<file path="src/rtl/axicb_slv_switch_ar_arbiter.sv">
// Slave-side read switch: round-robin AR arbitration over the master
// switches, with an ordering FIFO of granted masters that steers the
// slave's in-order R bursts back to their originator.
module axicb_slv_switch_ar_arbiter #(
    parameter int MST_NB  = 4,
    parameter int ARCH_W  = 8,
    parameter int RCH_W   = 8,
    parameter int OSTD_AW = 3
) (
    input  logic                     aclk,
    input  logic                     srst,
    input  logic [MST_NB-1:0]        i_arvalid,
    output logic [MST_NB-1:0]        i_arready,
    input  logic [MST_NB*ARCH_W-1:0] i_arch,
    output logic [MST_NB-1:0]        i_rvalid,
    input  logic [MST_NB-1:0]        i_rready,
    output logic [MST_NB-1:0]        i_rlast,
    output logic [RCH_W-1:0]         i_rch,
    output logic                     o_arvalid,
    input  logic                     o_arready,
    output logic [ARCH_W-1:0]        o_arch,
    input  logic                     o_rvalid,
    output logic                     o_rready,
    input  logic                     o_rlast,
    input  logic [RCH_W-1:0]         o_rch,
    output logic [OSTD_AW:0]         ostd_cnt
);

    localparam int IDX_W = (MST_NB > 1) ? $clog2(MST_NB) : 1;
    localparam int KW    = IDX_W + 1;
    localparam int CW    = OSTD_AW + 1;
    localparam int DEPTH = 1 << OSTD_AW;

    typedef enum logic {IDLE, GRANT} state_t;

    state_t              r_state, w_state_nxt;
    logic [MST_NB-1:0]   r_grant, w_grant_nxt;
    logic [IDX_W-1:0]    r_gidx, w_gidx_nxt;
    logic [IDX_W-1:0]    r_rr, w_rr_nxt;
    logic                w_sel_found;
    logic [IDX_W-1:0]    w_sel_idx;
    logic [ARCH_W-1:0]   w_arch_g;
    logic                w_push;
    logic                w_pop;

    logic [IDX_W-1:0]    r_fifo [DEPTH];
    logic [OSTD_AW-1:0]  r_wptr;
    logic [OSTD_AW-1:0]  r_rptr;
    logic [OSTD_AW:0]    r_cnt;
    logic                w_nempty;
    logic                w_full;
    logic [IDX_W-1:0]    w_head;

    // Round-robin pick: first requester at or above the pointer, wrapping
    always_comb begin
        logic [KW-1:0] v_k;
        v_k         = '0;
        w_sel_found = 1'b0;
        w_sel_idx   = '0;
        for (int unsigned i = 0; i < MST_NB; i++) begin
            v_k = {1'b0, r_rr} + KW'(i);
            if (v_k >= KW'(MST_NB)) begin
                v_k = v_k - KW'(MST_NB);
            end
            if (!w_sel_found && i_arvalid[v_k[IDX_W-1:0]]) begin
                w_sel_found = 1'b1;
                w_sel_idx   = v_k[IDX_W-1:0];
            end
        end
    end

    // Payload mux for the granted master
    always_comb begin
        w_arch_g = '0;
        for (int unsigned k = 0; k < MST_NB; k++) begin
            if (r_gidx == IDX_W'(k)) begin
                w_arch_g = i_arch[k*ARCH_W +: ARCH_W];
            end
        end
    end

    // AR FSM next-state and outputs; full check only taken in IDLE
    always_comb begin
        w_state_nxt = r_state;
        w_grant_nxt = r_grant;
        w_gidx_nxt  = r_gidx;
        w_rr_nxt    = r_rr;
        o_arvalid   = 1'b0;
        o_arch      = '0;
        i_arready   = '0;
        w_push      = 1'b0;
        case (r_state)
            IDLE: begin
                if (w_sel_found && !w_full) begin
                    w_grant_nxt            = '0;
                    w_grant_nxt[w_sel_idx] = 1'b1;
                    w_gidx_nxt             = w_sel_idx;
                    w_state_nxt            = GRANT;
                end
            end
            GRANT: begin
                o_arvalid = |(i_arvalid & r_grant);
                o_arch    = w_arch_g;
                i_arready = r_grant & {MST_NB{o_arready}};
                if (o_arvalid && o_arready) begin
                    w_push      = 1'b1;
                    w_rr_nxt    = (r_gidx == IDX_W'(MST_NB - 1)) ? '0 : r_gidx + IDX_W'(1);
                    w_grant_nxt = '0;
                    w_state_nxt = IDLE;
                end
            end
            default: w_state_nxt = IDLE;
        endcase
    end

    // AR FSM state, grant and round-robin pointer registers
    always_ff @(posedge aclk) begin
        if (srst) begin
            r_state <= IDLE;
            r_grant <= '0;
            r_gidx  <= '0;
            r_rr    <= '0;
        end else begin
            r_state <= w_state_nxt;
            r_grant <= w_grant_nxt;
            r_gidx  <= w_gidx_nxt;
            r_rr    <= w_rr_nxt;
        end
    end

    // Ordering FIFO storage; contents are don't-care while empty
    always_ff @(posedge aclk) begin
        if (w_push) begin
            r_fifo[r_wptr] <= r_gidx;
        end
    end

    // Ordering FIFO pointers and occupancy
    always_ff @(posedge aclk) begin
        if (srst) begin
            r_wptr <= '0;
            r_rptr <= '0;
            r_cnt  <= '0;
        end else begin
            if (w_push) begin
                r_wptr <= r_wptr + OSTD_AW'(1);
            end
            if (w_pop) begin
                r_rptr <= r_rptr + OSTD_AW'(1);
            end
            case ({w_push, w_pop})
                2'b10:   r_cnt <= r_cnt + CW'(1);
                2'b01:   r_cnt <= r_cnt - CW'(1);
                default: r_cnt <= r_cnt;
            endcase
        end
    end

    assign w_nempty = |r_cnt;
    // Occupancy never exceeds DEPTH, so the MSB alone flags full
    assign w_full   = r_cnt[OSTD_AW];
    assign w_head   = r_fifo[r_rptr];
    assign w_pop    = o_rvalid & o_rready & o_rlast;
    assign i_rch    = o_rch;
    assign ostd_cnt = r_cnt;

    // R steering to the master at the FIFO head
    always_comb begin
        i_rvalid = '0;
        i_rlast  = '0;
        o_rready = 1'b0;
        if (w_nempty) begin
            i_rvalid[w_head] = o_rvalid;
            i_rlast[w_head]  = o_rlast;
            o_rready         = i_rready[w_head];
        end
    end

endmodule

</file>
<file path="config.mk">
export PLATFORM = asap7
export DESIGN_NAME = axicb_slv_switch_ar_arbiter
export DESIGN_NICKNAME = d
export VERILOG_FILES = /design/src/rtl/axicb_slv_switch_ar_arbiter.sv
export SDC_FILE = /design/constraint.sdc
export NUM_CORES = 1
export LEC_CHECK = 0
export ABC_AREA = 1
export BUFFER_PORTS_ARGS = -buffer_cell BUFx2_ASAP7_75t_R
export CAP_MARGIN = 20
export CORE_ASPECT_RATIO = 0.6
export CORE_MARGIN = 1
export CORE_UTILIZATION = 54
export CORNER = TC
export CTS_CLUSTER_SIZE = 8
export DETAILED_ROUTE_END_ITERATION = 10
export PLACE_DENSITY = 0.88
export SETUP_SLACK_MARGIN = 30.0
export SLEW_MARGIN = 30
export SYNTH_ARGS = -nofsm -noshare
export SYNTH_HDL_FRONTEND = slang
export SYNTH_SLANG_ARGS = --single-unit
</file>
<file path="constraint.sdc">
# times in ps, capacitances in fF
create_clock -name aclk -period 479 [get_ports aclk]
set_clock_uncertainty 20 [all_clocks]
set_input_delay 47.9 -clock aclk [delete_from_list [all_inputs] [get_ports aclk]]
set_output_delay 47.9 -clock aclk [all_outputs]
set_load 1 [all_outputs]
</file>
<file path="asap7_excerpts/config.mk">
# Some lines of asap7/config.mk
# The design's config.mk overrides what is set with ?=.
export DONT_USE_CELLS          = *x1p*_ASAP7* *xp*_ASAP7*
export DONT_USE_CELLS          += SDF* ICG*
export MIN_ROUTING_LAYER       ?= M2
export MIN_CLK_ROUTING_LAYER   ?= M4
export MAX_ROUTING_LAYER       ?= M7
</file>
<file path="asap7_excerpts/tech.lef">
# Some lines of asap7/lef/asap7_tech_1x_201209.lef
LAYER M1
  TYPE ROUTING ;
  DIRECTION VERTICAL ;
  PITCH 0.036 ;
  WIDTH 0.018 ;
END M1
LAYER M2
  TYPE ROUTING ;
  DIRECTION HORIZONTAL ;
  WIDTH 0.018 ;
  PITCH 0.045 0.036 ;
END M2
LAYER M3
  TYPE ROUTING ;
  DIRECTION VERTICAL ;
  PITCH 0.036 ;
  WIDTH 0.018 ;
END M3
LAYER M4
  TYPE ROUTING ;
  DIRECTION HORIZONTAL ;
  PITCH 0.048 ;
  WIDTH 0.024 ;
END M4
LAYER M5
  TYPE ROUTING ;
  DIRECTION VERTICAL ;
  PITCH 0.048 ;
  WIDTH 0.024 ;
END M5
LAYER M6
  TYPE ROUTING ;
  DIRECTION HORIZONTAL ;
  PITCH 0.064 ;
  WIDTH 0.032 ;
END M6
LAYER M7
  TYPE ROUTING ;
  DIRECTION VERTICAL ;
  PITCH 0.064 ;
  WIDTH 0.032 ;
  TYPE ROUTING ;
  DIRECTION VERTICAL ;
END M7
# Some lines of asap7/lef/asap7sc7p5t_28_R_1x_220121a.lef
SITE asap7sc7p5t
  CLASS CORE ;
  SIZE 0.054 BY 0.270 ;
END asap7sc7p5t
</file>
<file path="asap7_excerpts/setRC.tcl">
# Some lines of asap7/setRC.tcl
# kohm/um and fF/um, for estimates until the routed wires are extracted.
set_layer_rc -layer M2 -resistance 4.62311E-02 -capacitance 1.84542E-01
set_layer_rc -layer M3 -resistance 3.63251E-02 -capacitance 1.53955E-01
set_layer_rc -layer M4 -resistance 2.03083E-02 -capacitance 1.89434E-01
set_layer_rc -layer M5 -resistance 1.93005E-02 -capacitance 1.71593E-01
set_layer_rc -layer M6 -resistance 1.18619E-02 -capacitance 1.76146E-01
set_layer_rc -layer M7 -resistance 1.25311E-02 -capacitance 1.47030E-01
set_wire_rc -signal -resistance 3.23151E-02 -capacitance 1.73323E-01
set_wire_rc -clock -resistance 5.13971E-02 -capacitance 1.44549E-01
</file>
<file path="asap7_excerpts/cells.lib">
/* An excerpt, not the whole library; the values are those that the flow read. Cells: for some kinds
   of gate, the type with the most total area after synthesis of run 1. Some cells of the worst
   setup path after layout of run 1 are included. Some of that path's arcs have their delay table,
   with only the index points near the path's slews and loads. Of an arc's conditions, only those
   that set its delay on the path are kept. All files have the units and conditions of the first.
   Everything else is left out. */
/* asap7/lib/NLDM/asap7sc7p5t_AO_RVT_TT_nldm_211120.lib.gz */
library (asap7sc7p5t_AO_RVT_TT_nldm_211120) {
  delay_model : table_lookup;
  capacitive_load_unit (1,ff);
  leakage_power_unit : "1pW";
  time_unit : "1ps";
  voltage_unit : "1V";
  input_threshold_pct_fall : 50;
  input_threshold_pct_rise : 50;
  nom_temperature : 25;
  nom_voltage : 0.7;
  output_threshold_pct_fall : 50;
  output_threshold_pct_rise : 50;
  slew_lower_threshold_pct_fall : 10;
  slew_lower_threshold_pct_rise : 10;
  slew_upper_threshold_pct_fall : 90;
  slew_upper_threshold_pct_rise : 90;
  operating_conditions (PVT_0P7V_25C) {
    process : 1;
    temperature : 25;
    voltage : 0.7;
  }
  cell (AOI21x1_ASAP7_75t_R) {
    area : 0.11664;
    leakage_power () {
      value : 126.959;
    }
    pin (Y) {
      direction : output;
      function : "(!A1 * !B) + (!A2 * !B)";
      max_capacitance : 23.04;
    }
    pin (A1) {
      direction : input;
      capacitance : 1.11252;
    }
    pin (A2) {
      direction : input;
      capacitance : 0.963289;
    }
    pin (B) {
      direction : input;
      capacitance : 1.13437;
    }
  }
}
/* asap7/lib/NLDM/asap7sc7p5t_INVBUF_RVT_TT_nldm_220122.lib.gz */
library (asap7sc7p5t_INVBUF_RVT_TT_nldm_211120) {
  lu_table_template (delay_template_7x7_x1) {
    variable_1 : input_net_transition;
    variable_2 : total_output_net_capacitance;
  }
  cell (BUFx3_ASAP7_75t_R) {
    area : 0.08748;
    pin (Y) {
      direction : output;
      function : "A";
      max_capacitance : 92.16;
      timing () {
        related_pin : "A";
        timing_sense : positive_unate;
        timing_type : combinational;
        cell_rise (delay_template_7x7_x1) {
          index_1 ("20, 40, 80");
          index_2 ("11.52, 23.04");
          values ( \
            "34.7612, 50.1283", \
            "40.228, 55.5787", \
            "47.4627, 62.842" \
          );
        }
      }
    }
    pin (A) {
      direction : input;
      capacitance : 0.62959;
    }
  }
  cell (INVx3_ASAP7_75t_R) {
    area : 0.0729;
    pin (Y) {
      direction : output;
      function : "!A";
      max_capacitance : 92.16;
      timing () {
        related_pin : "A";
        timing_sense : negative_unate;
        timing_type : combinational;
        cell_rise (delay_template_7x7_x1) {
          index_1 ("20, 40");
          index_2 ("2.88, 5.76");
          values ( \
            "12.6132, 17.0909", \
            "17.0825, 23.2044" \
          );
        }
      }
    }
    pin (A) {
      direction : input;
      capacitance : 1.76686;
    }
  }
}
/* asap7/lib/NLDM/asap7sc7p5t_OA_RVT_TT_nldm_211120.lib.gz */
library (asap7sc7p5t_OA_RVT_TT_nldm_211120) {
  lu_table_template (delay_template_7x7_x1) {
    variable_1 : input_net_transition;
    variable_2 : total_output_net_capacitance;
  }
  cell (OAI21x1_ASAP7_75t_R) {
    area : 0.11664;
    leakage_power () {
      value : 140.085;
    }
    pin (Y) {
      direction : output;
      function : "(!A1 * !A2) + (!B)";
      max_capacitance : 46.08;
      timing () {
        related_pin : "B";
        timing_sense : negative_unate;
        timing_type : combinational;
        when : "(!A1 * A2)";
        cell_rise (delay_template_7x7_x1) {
          index_1 ("10, 20, 40, 80");
          index_2 ("0.72, 1.44, 2.88");
          values ( \
            "7.60253, 9.22537, 12.1412", \
            "10.0604, 12.2765, 15.8883", \
            "13.3827, 16.5399, 21.5145", \
            "17.9001, 22.2885, 29.1687" \
          );
        }
      }
    }
    pin (A1) {
      direction : input;
      capacitance : 1.1124;
    }
    pin (A2) {
      direction : input;
      capacitance : 0.952497;
    }
    pin (B) {
      direction : input;
      capacitance : 1.25069;
    }
  }
}
/* asap7/lib/NLDM/asap7sc7p5t_SEQ_RVT_TT_nldm_220123.lib */
library (asap7sc7p5t_SEQ_RVT_TT_nldm_220123) {
  cell (DFFHQNx1_ASAP7_75t_R) {
    area : 0.2916;
    leakage_power () {
      value : 229.737;
    }
    pin (QN) {
      direction : output;
      function : "IQN";
      max_capacitance : 46.08;
    }
    pin (CLK) {
      direction : input;
      capacitance : 0.474736;
    }
    pin (D) {
      direction : input;
      capacitance : 0.558822;
    }
    ff (IQN,IQNN) {
      clocked_on : "CLK";
      next_state : "!D";
    }
  }
}
/* asap7/lib/NLDM/asap7sc7p5t_SIMPLE_RVT_TT_nldm_211120.lib.gz */
library (asap7sc7p5t_SIMPLE_RVT_TT_nldm_211120) {
  lu_table_template (delay_template_7x7_x1) {
    variable_1 : input_net_transition;
    variable_2 : total_output_net_capacitance;
  }
  cell (AND2x2_ASAP7_75t_R) {
    area : 0.08748;
    pin (Y) {
      direction : output;
      function : "(A * B)";
      max_capacitance : 92.16;
      timing () {
        related_pin : "B";
        timing_sense : positive_unate;
        timing_type : combinational;
        cell_rise (delay_template_7x7_x1) {
          index_1 ("40, 80");
          index_2 ("1.44, 2.88");
          values ( \
            "29.1856, 32.8519", \
            "35.9253, 39.6315" \
          );
        }
      }
    }
    pin (A) {
      direction : input;
      capacitance : 0.483326;
    }
    pin (B) {
      direction : input;
      capacitance : 0.526322;
    }
  }
  cell (FAx1_ASAP7_75t_R) {
    area : 0.20412;
    pin (CON) {
      direction : output;
      function : "(!A * !B) + (!A * !CI) + (!B * !CI)";
      max_capacitance : 46.08;
      timing () {
        related_pin : "CI";
        timing_sense : negative_unate;
        timing_type : combinational;
        when : "(!A * B)";
        cell_rise (delay_template_7x7_x1) {
          index_1 ("20, 40, 80");
          index_2 ("1.44, 2.88, 5.76");
          values ( \
            "28.9828, 40.3977, 63.193", \
            "35.5839, 47.0042, 69.6555", \
            "46.6601, 60.2238, 83.0802" \
          );
        }
      }
    }
    pin (SN) {
      direction : output;
      function : "(A * B * !CI) + (A * !B * CI) + (!A * B * CI) + (!A * !B * !CI)";
      max_capacitance : 46.08;
    }
    pin (A) {
      direction : input;
      capacitance : 1.82696;
    }
    pin (B) {
      direction : input;
      capacitance : 1.99671;
    }
    pin (CI) {
      direction : input;
      capacitance : 1.49446;
    }
  }
  cell (NAND2x1_ASAP7_75t_R) {
    area : 0.08748;
    pin (Y) {
      direction : output;
      function : "(!A) + (!B)";
      max_capacitance : 46.08;
      timing () {
        related_pin : "B";
        timing_sense : negative_unate;
        timing_type : combinational;
        cell_fall (delay_template_7x7_x1) {
          index_1 ("20, 40, 80");
          index_2 ("1.44, 2.88");
          values ( \
            "13.1088, 17.7457", \
            "16.8992, 23.1671", \
            "21.3879, 30.0204" \
          );
        }
      }
    }
    pin (A) {
      direction : input;
      capacitance : 0.990183;
    }
    pin (B) {
      direction : input;
      capacitance : 0.990331;
    }
  }
  cell (NOR2x1_ASAP7_75t_R) {
    area : 0.08748;
    leakage_power () {
      value : 82.0628;
    }
    pin (Y) {
      direction : output;
      function : "(!A * !B)";
      max_capacitance : 46.08;
      timing () {
        related_pin : "A";
        timing_sense : negative_unate;
        timing_type : combinational;
        cell_rise (delay_template_7x7_x1) {
          index_1 ("5, 10, 20");
          index_2 ("0.72, 1.44");
          values ( \
            "9.49606, 12.3667", \
            "11.0345, 13.9278", \
            "13.4771, 16.6966" \
          );
        }
      }
    }
    pin (A) {
      direction : input;
      capacitance : 1.00136;
    }
    pin (B) {
      direction : input;
      capacitance : 1.01718;
    }
  }
}
</file>
# Yosys cells after proc, flatten, opt, wreduce, memory -nomap -nowiden
# Memories as Yosys holds them, arrays and structs flattened. A register that Yosys moved wholly into a read port is not among the register bits.
# Index checks and enable logic that the tools add are counted.
# totals
elab_cells	114
output_inout_bits	34
in_bits	53
memories	1
mem_bits_rw	16
ff_bits	19
# memory_table
memory	depth	width	rd	rd_clocked_by_memory_dff	wr	line_no	text
r_fifo	8	2	1	1	1	46	logic [IDX_W-1:0] r_fifo [DEPTH];
# classes
bitwise	7
n_addsub	12
n_mux	50
reduce_logical	18
eq_ne	7
magnitude_cmp	12
# ops
op	n
8-bit 2-to-1 mux	5
4-bit 2-to-1 mux	5
1-bit 2-to-1 mux	19
2-bit by 3-bit less-than comparator with 1-bit output, second input constant	6
2-bit 2-to-1 mux	9
4-bit AND	4
4-bit one-hot mux with 2 select lines	2
1-bit binary-select mux with 2-bit select	5
3-bit greater-or-equal comparator, second input constant	3
4-bit OR reduction	2
2-bit by 1-bit subtractor with 2-bit output, second input constant	4
1-bit logical AND	7
2-bit by 2-bit adder with 3-bit output, second input constant	2
3-bit by 1-bit adder with 3-bit output, second input constant	2
2-bit == test, second input constant	3
3-bit 2-to-1 mux	2
2-bit AND reduction	3
4-bit by 1-bit adder with 4-bit output, second input constant	1
1-bit demux with 2-bit select	2
2-bit by 1-bit == test with 1-bit output, second input constant	2
2-bit by 1-bit greater-or-equal comparator with 1-bit output, second input constant	2
1-bit logical NOT	4
4-bit by 1-bit subtractor with 4-bit output, second input constant	1
2-bit by 1-bit adder with 3-bit output, second input constant	1
9 further kinds	10

# Logic depth before layout (Yosys ltp)
# Gate-level depths: netlist of run 1.
# depth
ltp_word	20
ltp_mapped	16
mapped_depth_nobuf	15

# Worst setup path after synthesis of run 1
# Ideal clock, no wire load.
# synth_path
path_kind	register to register
start	register with a tool-made name
end	register r_cnt[2], in the netlist ostd_cnt[2]
synth_period_minus_slack_ps	407.2
stages_incl_launch_ff	16
t_arrival_ps	366.9
slack_ps	71.8
setup_time_ps	20.3
required_time_ps	438.7
n_path_buf	0
path_cell_list	DFFHQNx1 -> INVx3 -> NAND2x1 -> INVx1 -> OAI21x1 -> NOR2x1 -> OAI21x1 -> AOI21x1 -> OAI21x1 -> NOR2x1 -> FAx1 -> INVx1 -> OAI21x1 -> NAND2x1 -> AND2x2 -> NOR2x1
# synth_lines
element	line_no	text
end signal: assignment	152	2'b10: r_cnt <= r_cnt + CW'(1);
end signal: assignment	153	2'b01: r_cnt <= r_cnt - CW'(1);
end signal: assignment	154	default: r_cnt <= r_cnt;
end: declaration	49	logic [OSTD_AW:0] r_cnt;

# Use of the excerpt's cells after synthesis of run 1
# synth_cell_usage
lib_cell	n	total_area_um2
DFFHQNx1	38	11.081
NOR2x1	55	4.811
AOI21x1	33	3.849
OAI21x1	29	3.383
NAND2x1	31	2.712
AND2x2	11	0.962
INVx3	3	0.219
FAx1	1	0.204
BUFx3	1	0.087
other types (19)	180	14.361
all cells	382	41.670

# Worst setup path after layout of run 1, arc by arc
# With extracted wires. A load is pins plus wire; the timer also models wire resistance, so a delay can differ from the table's value at that load.
# layout_path_start
path_kind	register to register
launch_clk_at_ps	54.8
# layout_path_arcs
lib_cell	pins	edge_in_out	input_wire_delay_ps	input_transition_ps	fanout	load_fF	arc_delay_ps	out_arrival_ps
DFFHQNx1	CLK->QN	rise->rise	0.0	20.6	4	3.65	68.3	123.1
BUFx3	A->Y	rise->rise	0.2	44.4	11	11.62	40.5	163.7
AND2x2	B->Y	rise->rise	0.9	40.4	1	0.98	28.1	192.7
NOR2x1	A->Y	rise->fall	0.0	10.6	1	1.15	12.1	204.8
OAI21x1	A1->Y	fall->rise	0.1	14.2	2	2.65	20.8	225.7
NAND2x2	A->Y	rise->fall	0.2	30.9	5	6.59	20.6	246.6
INVx3	A->Y	fall->rise	0.6	29.1	3	3.80	16.2	263.3
AOI21x1	B->Y	rise->fall	0.2	19.1	1	0.98	11.5	275.0
OAI21x1	A2->Y	fall->rise	0.1	14.9	5	6.33	34.5	309.6
NOR2x1	B->Y	rise->fall	0.9	63.5	1	1.54	23.8	334.3
FAx1	CI->CON	fall->rise	0.1	27.9	2	2.12	36.9	371.3
INVx1	A->Y	rise->fall	0.1	57.1	1	1.28	19.1	390.5
OAI21x1	B->Y	fall->rise	0.1	21.4	1	1.08	11.4	402.0
NAND2x1	B->Y	rise->fall	0.1	26.5	2	1.61	14.9	417.0
AND2x2	B->Y	fall->fall	0.1	17.6	1	1.07	22.7	439.7
NOR2x1	A->Y	fall->rise	0.1	9.5	1	0.62	10.5	450.3
# layout_capture
t_arrival_ps	450.3
required_time_ps	501.7
slack_ps	51.4

==> run_summary.xml, run 1 <==
<?xml version="1.0" encoding="UTF-8"?>
<metrics>
  <group name="logic_synthesis">
    <metric name="net_count_after_synthesis" unit="">436</metric>
    <metric name="synth-main-ff-cell" unit="">DFFHQNx1_ASAP7_75t_R</metric>
    <metric name="synth.top_cells.by_count" unit="">INVx1_ASAP7_75t_R (64), NOR2x1_ASAP7_75t_R (55), DFFHQNx1_ASAP7_75t_R (38), AO21x1_ASAP7_75t_R (34), AOI21x1_ASAP7_75t_R (33)</metric>
    <metric name="synth.top_cell.area_share" unit="%">26.6</metric>
    <metric name="async_reset_ff_share" unit="%">0</metric>
    <metric name="synth_area_leader_cell" unit="">DFFHQNx1_ASAP7_75t_R</metric>
    <metric name="largest_cells_by_area_after_synthesis" unit="">DFFHQNx1_ASAP7_75t_R (27%), NOR2x1_ASAP7_75t_R (12%), AOI21x1_ASAP7_75t_R (9.2%), OAI21x1_ASAP7_75t_R (8.1%), AO21x1_ASAP7_75t_R (7.1%)</metric>
    <metric name="netlist-cell-type-count" unit="">28</metric>
    <metric name="synth-warning-count" unit="">1</metric>
    <metric name="synth.yosys.seq_area_share" unit="%">26.6</metric>
    <metric name="synthMostInstantiatedCell" unit="">INVx1_ASAP7_75t_R</metric>
    <metric name="synth.ff_latch_count" unit="">38</metric>
    <metric name="syn-mean-instance-area" unit="µm²">0.109</metric>
    <metric name="syn_inst" unit="">382</metric>
    <metric name="mappedNetlistArea" unit="µm²">41.7</metric>
  </group>
  <group name="worst_setup_path">
    <metric name="critPathBufInv" unit="">3</metric>
    <metric name="timing.setup.critical_path_class" unit="">reg2reg</metric>
    <metric name="worst_ep_required_time" unit="ps">502</metric>
    <metric name="r2r_slack" unit="ps">51</metric>
    <metric name="critPathSlowestCell" unit="">DFFHQNx1_ASAP7_75t_R</metric>
    <metric name="worst_setup_path_start_kind" unit="">flip-flop</metric>
    <metric name="end_kind" unit="">flip-flop</metric>
    <metric name="critical_path.max_fanout" unit="">11</metric>
    <metric name="worstPathCellList" unit="">BUFx3, AND2x2, NOR2x1, OAI21x1, NAND2x2, INVx3, AOI21x1, OAI21x1, NOR2x1, FAx1, INVx1, OAI21x1, NAND2x1, AND2x2, NOR2x1</metric>
    <metric name="critPathTopFamily" unit="">simple AND/OR/NAND/NOR gates</metric>
    <metric name="r2r_worst_path_depth" unit="">15</metric>
    <metric name="worstReg2RegEnd" unit="">ostd_cnt[2]$_SDFFE_PP0P_</metric>
    <metric name="critical-path-max-stage-delay" unit="ps">68</metric>
    <metric name="worstPathArrival" unit="ps">450</metric>
  </group>
  <group name="power_and_ir_drop">
    <metric name="p_per_area" unit="mW/mm²">5860</metric>
    <metric name="power.leakage" unit="µW">0.0426</metric>
    <metric name="worst_ir_drop_vdd" unit="V">0.00313</metric>
  </group>
  <group name="clock_tree">
    <metric name="cts-root-buf" unit="">BUFx4_ASAP7_75t_R</metric>
    <metric name="clock_tree.htree_level_count" unit="">2</metric>
    <metric name="cts_sinks" unit="">38</metric>
    <metric name="clock_latency" unit="ps">56</metric>
    <metric name="clock_tree.buffer_depth" unit="">2</metric>
    <metric name="path_clk_slew" unit="ps">21</metric>
    <metric name="cts_inserted_buffers" unit="">5</metric>
    <metric name="cts_tree" unit="">done</metric>
  </group>
  <group name="min_path">
    <metric name="min_path_cells" unit="">3</metric>
    <metric name="timing.hold.worst.class" unit="">in2reg</metric>
    <metric name="hold_end" unit="">r_grant[0]$_SDFFE_PP0P_</metric>
    <metric name="hold_path_startpoint" unit="">srst</metric>
  </group>
  <group name="timing">
    <metric name="number_of_slew_limit_violations_in_the_final_report" unit="">0</metric>
    <metric name="finalCritPeriodShare" unit="%">89.3</metric>
    <metric name="finalSetupViolCount" unit="">0</metric>
    <metric name="rsz_0062_raised_after_global_routing" unit="">false</metric>
    <metric name="finalCriticalPeriod" unit="ps">428</metric>
    <metric name="worst_tran_pin_value" unit="ps">129</metric>
    <metric name="relSlewSlack" unit="%">59.7</metric>
    <metric name="fin_worst_hold_slack" unit="ps">13.4</metric>
    <metric name="max_freq" unit="GHz">2.34</metric>
    <metric name="timing.setup.tns" unit="ps">0</metric>
    <metric name="hold_viol_final" unit="">0</metric>
  </group>
  <group name="grt">
    <metric name="grt_start_max_net_pins" unit="">19</metric>
    <metric name="grt_pass1_wl" unit="mm">1.34</metric>
    <metric name="vias_in_the_first_global_route" unit="">3046</metric>
    <metric name="global_route.usage.total" unit="%">8.65</metric>
    <metric name="grt_overflow" unit="">0</metric>
  </group>
  <group name="layout">
    <metric name="finish.instance_area" unit="µm²">47.6</metric>
    <metric name="post_layout_utilization_of_the_core" unit="%">65.1</metric>
    <metric name="insertedDiodeCount" unit="">0</metric>
    <metric name="final_nets" unit="">500</metric>
    <metric name="instances_no_fill" unit="">493</metric>
    <metric name="drive_above_1_share" unit="%">26.1</metric>
    <metric name="area.growth.synth_to_final" unit="%">14.2</metric>
  </group>
  <group name="run_status">
    <metric name="outcome" unit="">finished, final reports clean</metric>
  </group>
  <group name="routing">
    <metric name="firstDrtPassIters" unit="">3</metric>
    <metric name="post_drt_wl_per_cell" unit="µm">1.62</metric>
    <metric name="finalWirelength" unit="µm">799</metric>
    <metric name="antenna_violating_nets_post_route" unit="">0</metric>
    <metric name="route.detailed.drc" unit="">0</metric>
    <metric name="via_per_inst" unit="">6.43</metric>
    <metric name="drt_first_iter_violations" unit="">16</metric>
    <metric name="routed-via-count" unit="">3172</metric>
  </group>
  <group name="run">
    <metric name="max_cap_violations" unit="">0</metric>
  </group>
  <group name="floorplanning">
    <metric name="fp-row-count" unit="">24</metric>
    <metric name="start_util" unit="%">57.0</metric>
    <metric name="area_inside_the_core_boundary" unit="µm²">73.1</metric>
    <metric name="design.die.area" unit="µm²">117</metric>
    <metric name="die_w" unit="µm">13.3</metric>
    <metric name="dieHeight" unit="µm">8.80</metric>
    <metric name="ioPinCount" unit="">87</metric>
  </group>
  <group name="place">
    <metric name="placedInstanceArea" unit="µm²">46.9</metric>
    <metric name="place_hpwl" unit="µm">678</metric>
    <metric name="gp_congestion" unit="">0.560</metric>
    <metric name="numPortBuffers" unit="">70</metric>
    <metric name="placed_cells" unit="">486</metric>
  </group>
</metrics>
[flip-flops by register name (all words and copies together) (netlist names), named ones only]
signal and flops:
r_state 1, ostd_cnt 4, r_wptr 3, r_rr 2, r_fifo 16, r_rptr 3
r_gidx 2, r_grant 4
[worst max-delay path by stage]
stage,start,end,slack (ps),cells after the start
2_1_floorplan,flip-flop,ostd_cnt[2]$_SDFFE_PP0P_,72,15
3_3_place_gp,flip-flop,ostd_cnt[2]$_SDFFE_PP0P_,57,15
3_5_place_dp,flip-flop,ostd_cnt[2]$_SDFFE_PP0P_,45,15
4_1_cts,flip-flop,ostd_cnt[2]$_SDFFE_PP0P_,50,15
5_1_grt,flip-flop,ostd_cnt[2]$_SDFFE_PP0P_,32,15
6_report,flip-flop,ostd_cnt[2]$_SDFFE_PP0P_,51,15
[repair_timing]
| action | 4_1_cts | 5_1_grt |
|---|---|---|
| gates resized for setup | 0 | 1 |
| setup buffers | 0 | 0 |
| hold buffers | 1 | 0 |
| hold endpoints to repair | 4 | 0 |
| setup endpoints to repair | 0 | 1 |
[worst min-delay path: cells and delay by family]
family | cells | cell delay [ps]
buffers and inverters | 2 | 42
AOI/OAI and AO/OA | 1 | 12
[power breakdown]
group | switching, µW | internal (µW)
sequential | 6.33 | 103
combinational | 70.9 | 47.0
clock | 28.3 | 22.8
[metal layers]
layer	up-vias	wire, µm	track usage [%]
M1	1343	-	-
M2	1609	334	19.8
M3	177	327	15.0
M4	33	113	5.88
M5	10	23	1.56
M6	0	0	0.278
M7	-	0	0
[logic make-up after synthesis]
| group | Yosys count | synth area share [%] |
|---|---|---|
| adders and majority gates | 1 | 0.490 |
| and+or+nand+nor | 136 | 29.5 |
| AOI/OAI and AO/OA | 118 | 31.1 |
| buffers and inverters | 87 | 11.5 |
| xor gates and xnor gates | 2 | 0.805 |
| DFF | 38 | 26.6 |
[layout make-up]
type | count | area, µm²
fillers | 408 | 25.6
multi-input cells | 257 | 25.8
repair buffers | 75 | 5.53
flip-flops and latches | 38 | 11.1
well taps | 48 | 1.40
inverters | 69 | 3.13
clock buffers | 6 | 0.627
[placed cells by master, fill, tap and decap left out, drive strengths merged, types with 4 or more instances in the layout]
cell / Yosys / routed
DFFHQN: 38 / 38
OA21: 11 / 11
OAI21: 29 / 29
NOR2: 55 / 55
INV: 69 / 69
AND3: 26 / 26
AO21: 34 / 34
OAI22: 8 / 8
AND2: 12 / 12
OR3: 4 / 4
NAND2: 34 / 34
BUF: 18 / 81
AOI21: 33 / 33
[per-stage QoR]
step	power, µW	setup WS, ps
floorplan	211	71.8
global placement	229	57.1
detailed placement	231	45.0
CTS	279	49.7
global route	288	32.0
finish	279	51.4
No activity file was read; power rests on OpenSTA's default activity.
==> run 2: changes to the inputs <==
--- a/config.mk
+++ b/config.mk
@@ -5,12 +5,13 @@
 export SDC_FILE = /design/constraint.sdc
 export NUM_CORES = 1
 export LEC_CHECK = 0
-export ABC_AREA = 1
 export BUFFER_PORTS_ARGS = -buffer_cell BUFx2_ASAP7_75t_R
 export CAP_MARGIN = 20
+export CELL_PAD_IN_SITES_DETAIL_PLACEMENT = 2
+export CELL_PAD_IN_SITES_GLOBAL_PLACEMENT = 2
 export CORE_ASPECT_RATIO = 0.6
 export CORE_MARGIN = 1
-export CORE_UTILIZATION = 54
+export CORE_UTILIZATION = 32
 export CORNER = TC
 export CTS_CLUSTER_SIZE = 8
 export DETAILED_ROUTE_END_ITERATION = 10
==> run 2 against run 1 <==
Compared with the run above: utilization shrank 26 points; die area grew 42%; combinational power shrank 17%; non-clock buffer count is the same; fmax shrank 1.9%; critical path depth shrank 3; synthesized area shrank 9.6%; synthesized cell count shrank 14%; clock power grew 89%; routed wire length grew 20%; worst setup slack lost 8.1 ps; critical path type unchanged.
==> run_summary.xml, run 2 <==
<?xml version="1.0" encoding="UTF-8"?>
<metrics>
  <group name="layout">
    <metric name="final_nets" unit="">440</metric>
    <metric name="insertedDiodeCount" unit="">0</metric>
    <metric name="instances_no_fill" unit="">447</metric>
    <metric name="most-common-layout-cells" unit="">BUFx2_ASAP7_75t_R (71), DFFHQNx1_ASAP7_75t_R (38), INVx1_ASAP7_75t_R (36), NAND2x1_ASAP7_75t_R (35), AO21x1_ASAP7_75t_R (34)</metric>
    <metric name="area.growth.synth_to_final" unit="%">17.1</metric>
    <metric name="layout.cells.most_common" unit="">BUFx2_ASAP7_75t_R</metric>
    <metric name="number_of_flip_flops_in_the_largest_register" unit="">16</metric>
    <metric name="regMostFlops" unit="">r_fifo</metric>
    <metric name="drive_above_1_share" unit="%">47.0</metric>
    <metric name="finish.instance_area" unit="µm²">44.1</metric>
  </group>
  <group name="min_path">
    <metric name="timing.hold.worst.class" unit="">in2reg</metric>
    <metric name="hold_path_startpoint" unit="">srst</metric>
  </group>
  <group name="logic_synthesis">
    <metric name="synth.ff_latch_count" unit="">38</metric>
    <metric name="synth.yosys.seq_area_share" unit="%">29.4</metric>
    <metric name="mappedNetlistArea" unit="µm²">37.7</metric>
    <metric name="synth.top_cells.by_count" unit="">DFFHQNx1_ASAP7_75t_R (38), INVx1_ASAP7_75t_R (36), NAND2x1_ASAP7_75t_R (36), AO21x1_ASAP7_75t_R (34), AND2x2_ASAP7_75t_R (32)</metric>
    <metric name="synth-warning-count" unit="">1</metric>
    <metric name="synthMostInstantiatedCell" unit="">DFFHQNx1_ASAP7_75t_R</metric>
    <metric name="async_reset_ff_share" unit="%">0</metric>
    <metric name="largest_cells_by_area_after_synthesis" unit="">DFFHQNx1_ASAP7_75t_R (29%), NAND2x1_ASAP7_75t_R (8.4%), AO21x1_ASAP7_75t_R (7.9%), AND2x2_ASAP7_75t_R (7.4%), OA211x2_ASAP7_75t_R (6.8%)</metric>
    <metric name="synth-main-ff-cell" unit="">DFFHQNx1_ASAP7_75t_R</metric>
    <metric name="net_count_after_synthesis" unit="">383</metric>
    <metric name="syn-mean-instance-area" unit="µm²">0.115</metric>
    <metric name="synth.top_cell.area_share" unit="%">29.4</metric>
    <metric name="netlist-cell-type-count" unit="">30</metric>
    <metric name="syn_inst" unit="">329</metric>
    <metric name="synth_area_leader_cell" unit="">DFFHQNx1_ASAP7_75t_R</metric>
  </group>
  <group name="routing">
    <metric name="route.detailed.drc" unit="">0</metric>
    <metric name="antenna_violating_nets_post_route" unit="">0</metric>
    <metric name="routed-via-count" unit="">3046</metric>
    <metric name="dr_wl_m4" unit="µm">99</metric>
    <metric name="firstDrtPassIters" unit="">3</metric>
    <metric name="m3WireLength" unit="µm">376</metric>
    <metric name="drt_first_iter_violations" unit="">73</metric>
    <metric name="finalWirelength" unit="µm">956</metric>
    <metric name="detailed_routing_wirelength_on_m2" unit="µm">453</metric>
    <metric name="post_drt_wl_per_cell" unit="µm">2.14</metric>
    <metric name="via_per_inst" unit="">6.81</metric>
  </group>
  <group name="timing">
    <metric name="max_freq" unit="GHz">2.29</metric>
    <metric name="worst_tran_pin_value" unit="ps">174</metric>
    <metric name="finalCritPeriodShare" unit="%">91.0</metric>
    <metric name="number_of_slew_limit_violations_in_the_final_report" unit="">0</metric>
    <metric name="relSlewSlack" unit="%">45.6</metric>
    <metric name="finalSetupViolCount" unit="">0</metric>
    <metric name="worst_slack" unit="ps">43.2</metric>
    <metric name="timing.setup.tns" unit="ps">0</metric>
    <metric name="finalCriticalPeriod" unit="ps">436</metric>
    <metric name="rsz_0062_raised_after_global_routing" unit="">false</metric>
    <metric name="hold_viol_final" unit="">0</metric>
  </group>
  <group name="place">
    <metric name="placed_cells" unit="">437</metric>
    <metric name="placedInstanceArea" unit="µm²">42.4</metric>
    <metric name="numPortBuffers" unit="">70</metric>
    <metric name="gp_congestion" unit="">0.538</metric>
    <metric name="detailedPlace.worstSlack" unit="ps">35.3</metric>
    <metric name="place_hpwl" unit="µm">761</metric>
  </group>
  <group name="clock_tree">
    <metric name="cts_tree" unit="">done</metric>
    <metric name="cts_sinks" unit="">38</metric>
    <metric name="clock_latency" unit="ps">59</metric>
    <metric name="cts_inserted_buffers" unit="">5</metric>
    <metric name="cts-root-buf" unit="">BUFx4_ASAP7_75t_R</metric>
    <metric name="path_clk_slew" unit="ps">25</metric>
    <metric name="clock_tree.htree_level_count" unit="">2</metric>
    <metric name="clock_tree.buffer_depth" unit="">2</metric>
  </group>
  <group name="worst_setup_path">
    <metric name="worst_setup_path_start_kind" unit="">flip-flop</metric>
    <metric name="end_kind" unit="">flip-flop</metric>
    <metric name="r2r_slack" unit="ps">43</metric>
    <metric name="timing.setup.critical_path_class" unit="">reg2reg</metric>
    <metric name="critical-path-top-cell-by-count" unit="">OA211x2_ASAP7_75t_R</metric>
    <metric name="worstPathArrival" unit="ps">462</metric>
    <metric name="critPathSlowestCell" unit="">DFFHQNx1_ASAP7_75t_R</metric>
    <metric name="worstPathCellList" unit="">BUFx5, NAND2x1, OA211x2, OR3x1, AND2x4, OA211x2, OAI21x1, INVx1, FAx1, OR4x1, AND3x1, OA21x2</metric>
    <metric name="worst_ep_required_time" unit="ps">505</metric>
    <metric name="critical-path-max-stage-delay" unit="ps">52</metric>
    <metric name="critical_path.max_fanout" unit="">16</metric>
  </group>
  <group name="grt">
    <metric name="global_route.usage.total" unit="%">7.07</metric>
    <metric name="grt_overflow" unit="">0</metric>
    <metric name="vias_in_the_first_global_route" unit="">2981</metric>
    <metric name="grt_pass1_wl" unit="mm">1.53</metric>
    <metric name="grt_start_max_net_pins" unit="">26</metric>
  </group>
  <group name="floorplanning">
    <metric name="design.die.area" unit="µm²">167</metric>
    <metric name="area_inside_the_core_boundary" unit="µm²">113</metric>
    <metric name="fp-row-count" unit="">30</metric>
    <metric name="start_util" unit="%">33.4</metric>
    <metric name="ioPinCount" unit="">87</metric>
    <metric name="die_w" unit="µm">16.0</metric>
    <metric name="dieHeight" unit="µm">10.4</metric>
  </group>
  <group name="run_status">
    <metric name="outcome" unit="">finished, final reports clean</metric>
  </group>
  <group name="run">
    <metric name="max_cap_violations" unit="">0</metric>
  </group>
  <group name="power_and_ir_drop">
    <metric name="p_total" unit="µW">303</metric>
    <metric name="p_per_area" unit="mW/mm²">6860</metric>
    <metric name="power.leakage" unit="µW">0.0438</metric>
    <metric name="worst_ir_drop_vdd" unit="V">0.00214</metric>
  </group>
</metrics>
==> run 2: changes by cell type in the layout (fill, tap and decap cells not counted), moves of 8 or more <==
cell	before	now
OAI22x1_ASAP7_75t_R	8	0
AND2x2_ASAP7_75t_R	11	32
INVx1_ASAP7_75t_R	64	36
OA211x2_ASAP7_75t_R	0	22
AOI21x1_ASAP7_75t_R	33	6
OAI21x1_ASAP7_75t_R	29	4
NOR2x1_ASAP7_75t_R	55	5
OA21x2_ASAP7_75t_R	11	25
OR2x2_ASAP7_75t_R	2	12
==> run 2: stage by stage <==
stage | util (%) | hold WS, ps
6_report | 39.1 | 6.15
5_1_grt | 39.1 | 6.83
4_1_cts | 39.0 | 5.47
3_5_place_dp | 37.6 | 46.4
3_3_place_gp | 37.6 | 45.9
2_1_floorplan | - | 44.1
==> run 2: final timing paths <==
kind	depth (start not counted)	endpoint
min reg2reg	2	r_fifo[7][0]$_DFFE_PP_
max	12	ostd_cnt[2]$_SDFFE_PP0P_
max reg2reg	12	ostd_cnt[2]$_SDFFE_PP0P_
min	3	r_wptr[0]$_SDFFE_PP0P_
==> run 2: cells by family after synthesis <==
group / after synthesis / share of synthesized area (%)
and+or+nand+nor: 129 / 31.3
AOI/OAI and AO/OA: 97 / 27.0
buffers and inverters: 61 / 10.4
adders and majority gates: 1 / 0.542
xor gates and xnor gates: 3 / 1.28
DFF: 38 / 29.4
==> run 2: cell type report <==
| cell class | instances | area, µm² |
|---|---|---|
| Sequential cell | 38 | 11.1 |
| Inverter | 36 | 1.57 |
| Clock buffer | 7 | 1.39 |
| Clock inverter | 1 | 0.0729 |
| Timing Repair Buffer | 75 | 5.55 |
| Tap cell | 60 | 1.75 |
| Multi-Input combinational cell | 230 | 22.7 |
| Fill cell | 718 | 68.7 |
==> run 2: per-layer routing <==
metal  global-route usage (%)  vias up
M7                          0        -
M6                     0.0749        0
M5                       1.72        4
M2                       17.3     1655
M3                       11.8      140
M1                          -     1217
M4                       3.85       30
==> run 2: where the power goes <==
part	switching, µW	internal [µW]
logic	48.2	50.1
clock network	35.2	61.2
registers	5.64	103
total	89.0	214
==> run 2: critical path, delay by kind of cell, from the launching register on <==
kind / cells / cell delay, ps
adder cells (fa/ha/maj): 1 / 28
AO/OA/AOI/OAI: 4 / 136
buffers and inverters: 2 / 50
AND/OR/NAND/NOR: 5 / 134
flip-flops: 1 / 52
==> run 2: timing repair <==
item / 4_1_cts / 5_1_grt
setup buffers: 0 / 1
hold endpoints to repair: 5 / 0
hold buffers: 1 / 0
resized for setup: 0 / 3
endpoints found under the setup margin: 0 / 2
==> run 3: changes to the inputs <==
--- a/config.mk
+++ b/config.mk
@@ -5,6 +5,7 @@
 export SDC_FILE = /design/constraint.sdc
 export NUM_CORES = 1
 export LEC_CHECK = 0
+export ABC_AREA = 1
 export BUFFER_PORTS_ARGS = -buffer_cell BUFx2_ASAP7_75t_R
 export CAP_MARGIN = 20
 export CELL_PAD_IN_SITES_DETAIL_PLACEMENT = 2
==> run 3 against run 2 <==
Compared with the run above: utilization down 0.68 points; via count grew 8.0%; total power is 3.7% higher; sequential share of layout area fell by 2.4 points; fmax grew 3.6%; critical path depth up 3; non-clock buffer count up 1; cell count increased by 15%; hold slack better by 5.4 ps; critical path type unchanged; largest power group is now combinational logic.
==> run_summary.xml, run 3 (synthesized netlist as in run 1, its figures left out) <==
<?xml version="1.0" encoding="UTF-8"?>
<metrics>
  <group name="timing">
    <metric name="worst_tran_pin_value" unit="ps">134</metric>
    <metric name="finalSetupViolCount" unit="">0</metric>
    <metric name="finalCritPeriodShare" unit="%">87.8</metric>
    <metric name="relSlewSlack" unit="%">58.2</metric>
    <metric name="finalCriticalPeriod" unit="ps">421</metric>
    <metric name="hold_viol_final" unit="">0</metric>
    <metric name="rsz_0062_raised_after_global_routing" unit="">false</metric>
    <metric name="fin_worst_hold_slack" unit="ps">11.6</metric>
    <metric name="number_of_slew_limit_violations_in_the_final_report" unit="">0</metric>
    <metric name="timing.setup.tns" unit="ps">0</metric>
    <metric name="max_freq" unit="GHz">2.38</metric>
  </group>
  <group name="place">
    <metric name="gp_congestion" unit="">0.549</metric>
    <metric name="placedInstanceArea" unit="µm²">47.3</metric>
    <metric name="numPortBuffers" unit="">70</metric>
    <metric name="place_hpwl" unit="µm">834</metric>
    <metric name="placed_cells" unit="">502</metric>
  </group>
  <group name="run">
    <metric name="max_cap_violations" unit="">0</metric>
  </group>
  <group name="layout">
    <metric name="insertedDiodeCount" unit="">0</metric>
    <metric name="layout.cells.most_common" unit="">BUFx2_ASAP7_75t_R</metric>
    <metric name="regMostFlops" unit="">r_fifo</metric>
    <metric name="final_nets" unit="">501</metric>
    <metric name="number_of_flip_flops_in_the_largest_register" unit="">16</metric>
    <metric name="instances_no_fill" unit="">512</metric>
    <metric name="area.growth.synth_to_final" unit="%">17.0</metric>
    <metric name="finish.instance_area" unit="µm²">48.8</metric>
    <metric name="most-common-layout-cells" unit="">BUFx2_ASAP7_75t_R (71), INVx1_ASAP7_75t_R (64), NOR2x1_ASAP7_75t_R (55), DFFHQNx1_ASAP7_75t_R (37), AO21x1_ASAP7_75t_R (34)</metric>
    <metric name="drive_above_1_share" unit="%">26.6</metric>
  </group>
  <group name="floorplanning">
    <metric name="dieHeight" unit="µm">10.8</metric>
    <metric name="fp-row-count" unit="">32</metric>
    <metric name="area_inside_the_core_boundary" unit="µm²">127</metric>
    <metric name="die_w" unit="µm">16.7</metric>
    <metric name="ioPinCount" unit="">87</metric>
    <metric name="design.die.area" unit="µm²">181</metric>
    <metric name="start_util" unit="%">32.8</metric>
  </group>
  <group name="power_and_ir_drop">
    <metric name="combinationalPowerShare" unit="%">37.9</metric>
    <metric name="share_of_power_burned_in_the_clock_network" unit="%">27.3</metric>
    <metric name="switching_share" unit="%">35.6</metric>
    <metric name="p_per_area" unit="mW/mm²">6440</metric>
    <metric name="p_sw" unit="µW">112</metric>
    <metric name="worst_ir_drop_vdd" unit="V">0.00183</metric>
    <metric name="internal_power_contribution" unit="µW">202</metric>
    <metric name="power.leakage" unit="µW">0.0438</metric>
    <metric name="power.share.sequential" unit="%">34.8</metric>
  </group>
  <group name="clock_tree">
    <metric name="cts-root-buf" unit="">BUFx4_ASAP7_75t_R</metric>
    <metric name="path_clk_slew" unit="ps">25</metric>
    <metric name="clock_latency" unit="ps">57</metric>
    <metric name="clock_tree.htree_level_count" unit="">2</metric>
    <metric name="clock_tree.buffer_depth" unit="">2</metric>
    <metric name="cts_sinks" unit="">38</metric>
    <metric name="cts_tree" unit="">done</metric>
    <metric name="cts_inserted_buffers" unit="">5</metric>
  </group>
  <group name="routing">
    <metric name="antenna_violating_nets_post_route" unit="">0</metric>
    <metric name="post_drt_wl_per_cell" unit="µm">1.91</metric>
    <metric name="firstDrtPassIters" unit="">3</metric>
    <metric name="routed-via-count" unit="">3291</metric>
    <metric name="via_per_inst" unit="">6.43</metric>
    <metric name="finalWirelength" unit="µm">980</metric>
    <metric name="route.detailed.drc" unit="">0</metric>
    <metric name="drt_first_iter_violations" unit="">44</metric>
  </group>
  <group name="worst_setup_path">
    <metric name="worst_ep_required_time" unit="ps">505</metric>
    <metric name="worstPathArrival" unit="ps">447</metric>
    <metric name="timing.setup.critical_path_class" unit="">reg2reg</metric>
    <metric name="critical_path.max_fanout" unit="">13</metric>
    <metric name="end_kind" unit="">flip-flop</metric>
    <metric name="worst_setup_path_start_kind" unit="">flip-flop</metric>
  </group>
  <group name="grt">
    <metric name="grt_start_max_net_pins" unit="">19</metric>
    <metric name="global_route.usage.total" unit="%">6.68</metric>
    <metric name="grt_overflow" unit="">0</metric>
    <metric name="vias_in_the_first_global_route" unit="">3422</metric>
    <metric name="grt_pass1_wl" unit="mm">1.60</metric>
  </group>
  <group name="min_path">
    <metric name="timing.hold.worst.class" unit="">in2reg</metric>
  </group>
  <group name="run_status">
    <metric name="outcome" unit="">finished, final reports clean</metric>
  </group>
</metrics>
## run 3: area by class of cell
| type | instances | area, µm² |
|---|---|---|
| Clock buffer | 8 | 1.27 |
| Sequential cell | 38 | 11.1 |
| Timing Repair Buffer | 76 | 5.61 |
| Multi-Input combinational cell | 257 | 25.8 |
| Tap cell | 64 | 1.87 |
| Fill cell | 821 | 78.1 |
| Inverter | 69 | 3.13 |
## run 3: worst max-delay path: stages, from the launching register on
cell	delay (ps)
DFFHQNx1_ASAP7_75t_R	64
BUFx3_ASAP7_75t_R	40
AND2x2_ASAP7_75t_R	29
NOR2x1_ASAP7_75t_R	13
OAI21x1_ASAP7_75t_R	21
NAND2x2_ASAP7_75t_R	21
INVx3_ASAP7_75t_R	16
AOI21x1_ASAP7_75t_R	12
OAI21x1_ASAP7_75t_R	26
NOR2x1_ASAP7_75t_R	22
FAx1_ASAP7_75t_R	40
INVx1_ASAP7_75t_R	21
OAI21x1_ASAP7_75t_R	12
NAND2x1_ASAP7_75t_R	15
AND2x2_ASAP7_75t_R	23
NOR2x1_ASAP7_75t_R	11
## run 3: through the flow
step,util (%),power (µW),setup WS (ps)
final,38.4,314,58.4
after global routing,38.4,326,40.8
after CTS,38.4,316,39.1
after detailed placement,37.3,233,35.1
after global placement,37.3,231,54.8
after floorplan,-,211,71.8
## run 3: worst paths after layout
check	start	endpoint	slack [ps]	cells after the start
max	flip-flop	ostd_cnt[2]$_SDFFE_PP0P_	58	15
min	srst	r_grant[0]$_SDFFE_PP0P_	12	3
max reg2reg	flip-flop	ostd_cnt[2]$_SDFFE_PP0P_	58	15
min reg2reg	ostd_cnt[1]$_SDFFE_PP0P_	ostd_cnt[1]$_SDFFE_PP0P_	39	1
## run 3: power by group through the flow
stage | registers, µW | logic (µW) | clock network [µW]
floorplan | 112 | 99.3 | 0
global placement | 114 | 118 | 0
detailed placement | 113 | 120 | 0
CTS | 109 | 120 | 86.2
global route | 110 | 126 | 89.6
finish | 109 | 119 | 85.8
## run 3: routing by layer
metal / vias up / global-route usage, % / part of all wire, % / wire length, µm
M6: 0 / 0.0347 / 0 / 0
M5: 4 / 2.35 / 5.3 / 52
M4: 72 / 2.40 / 6.0 / 59
M2: 1744 / 15.3 / 44 / 431
M7: - / 0 / 0 / 0
M3: 124 / 12.6 / 45 / 437
M1: 1347 / - / - / -
## run 3: timing repair
action | in CTS | in global routing
setup buffers | 0 | 1
hold endpoints to repair | 4 | 0
endpoints found under the setup margin | 0 | 1
hold buffers | 1 | 0
resized for setup | 0 | 1
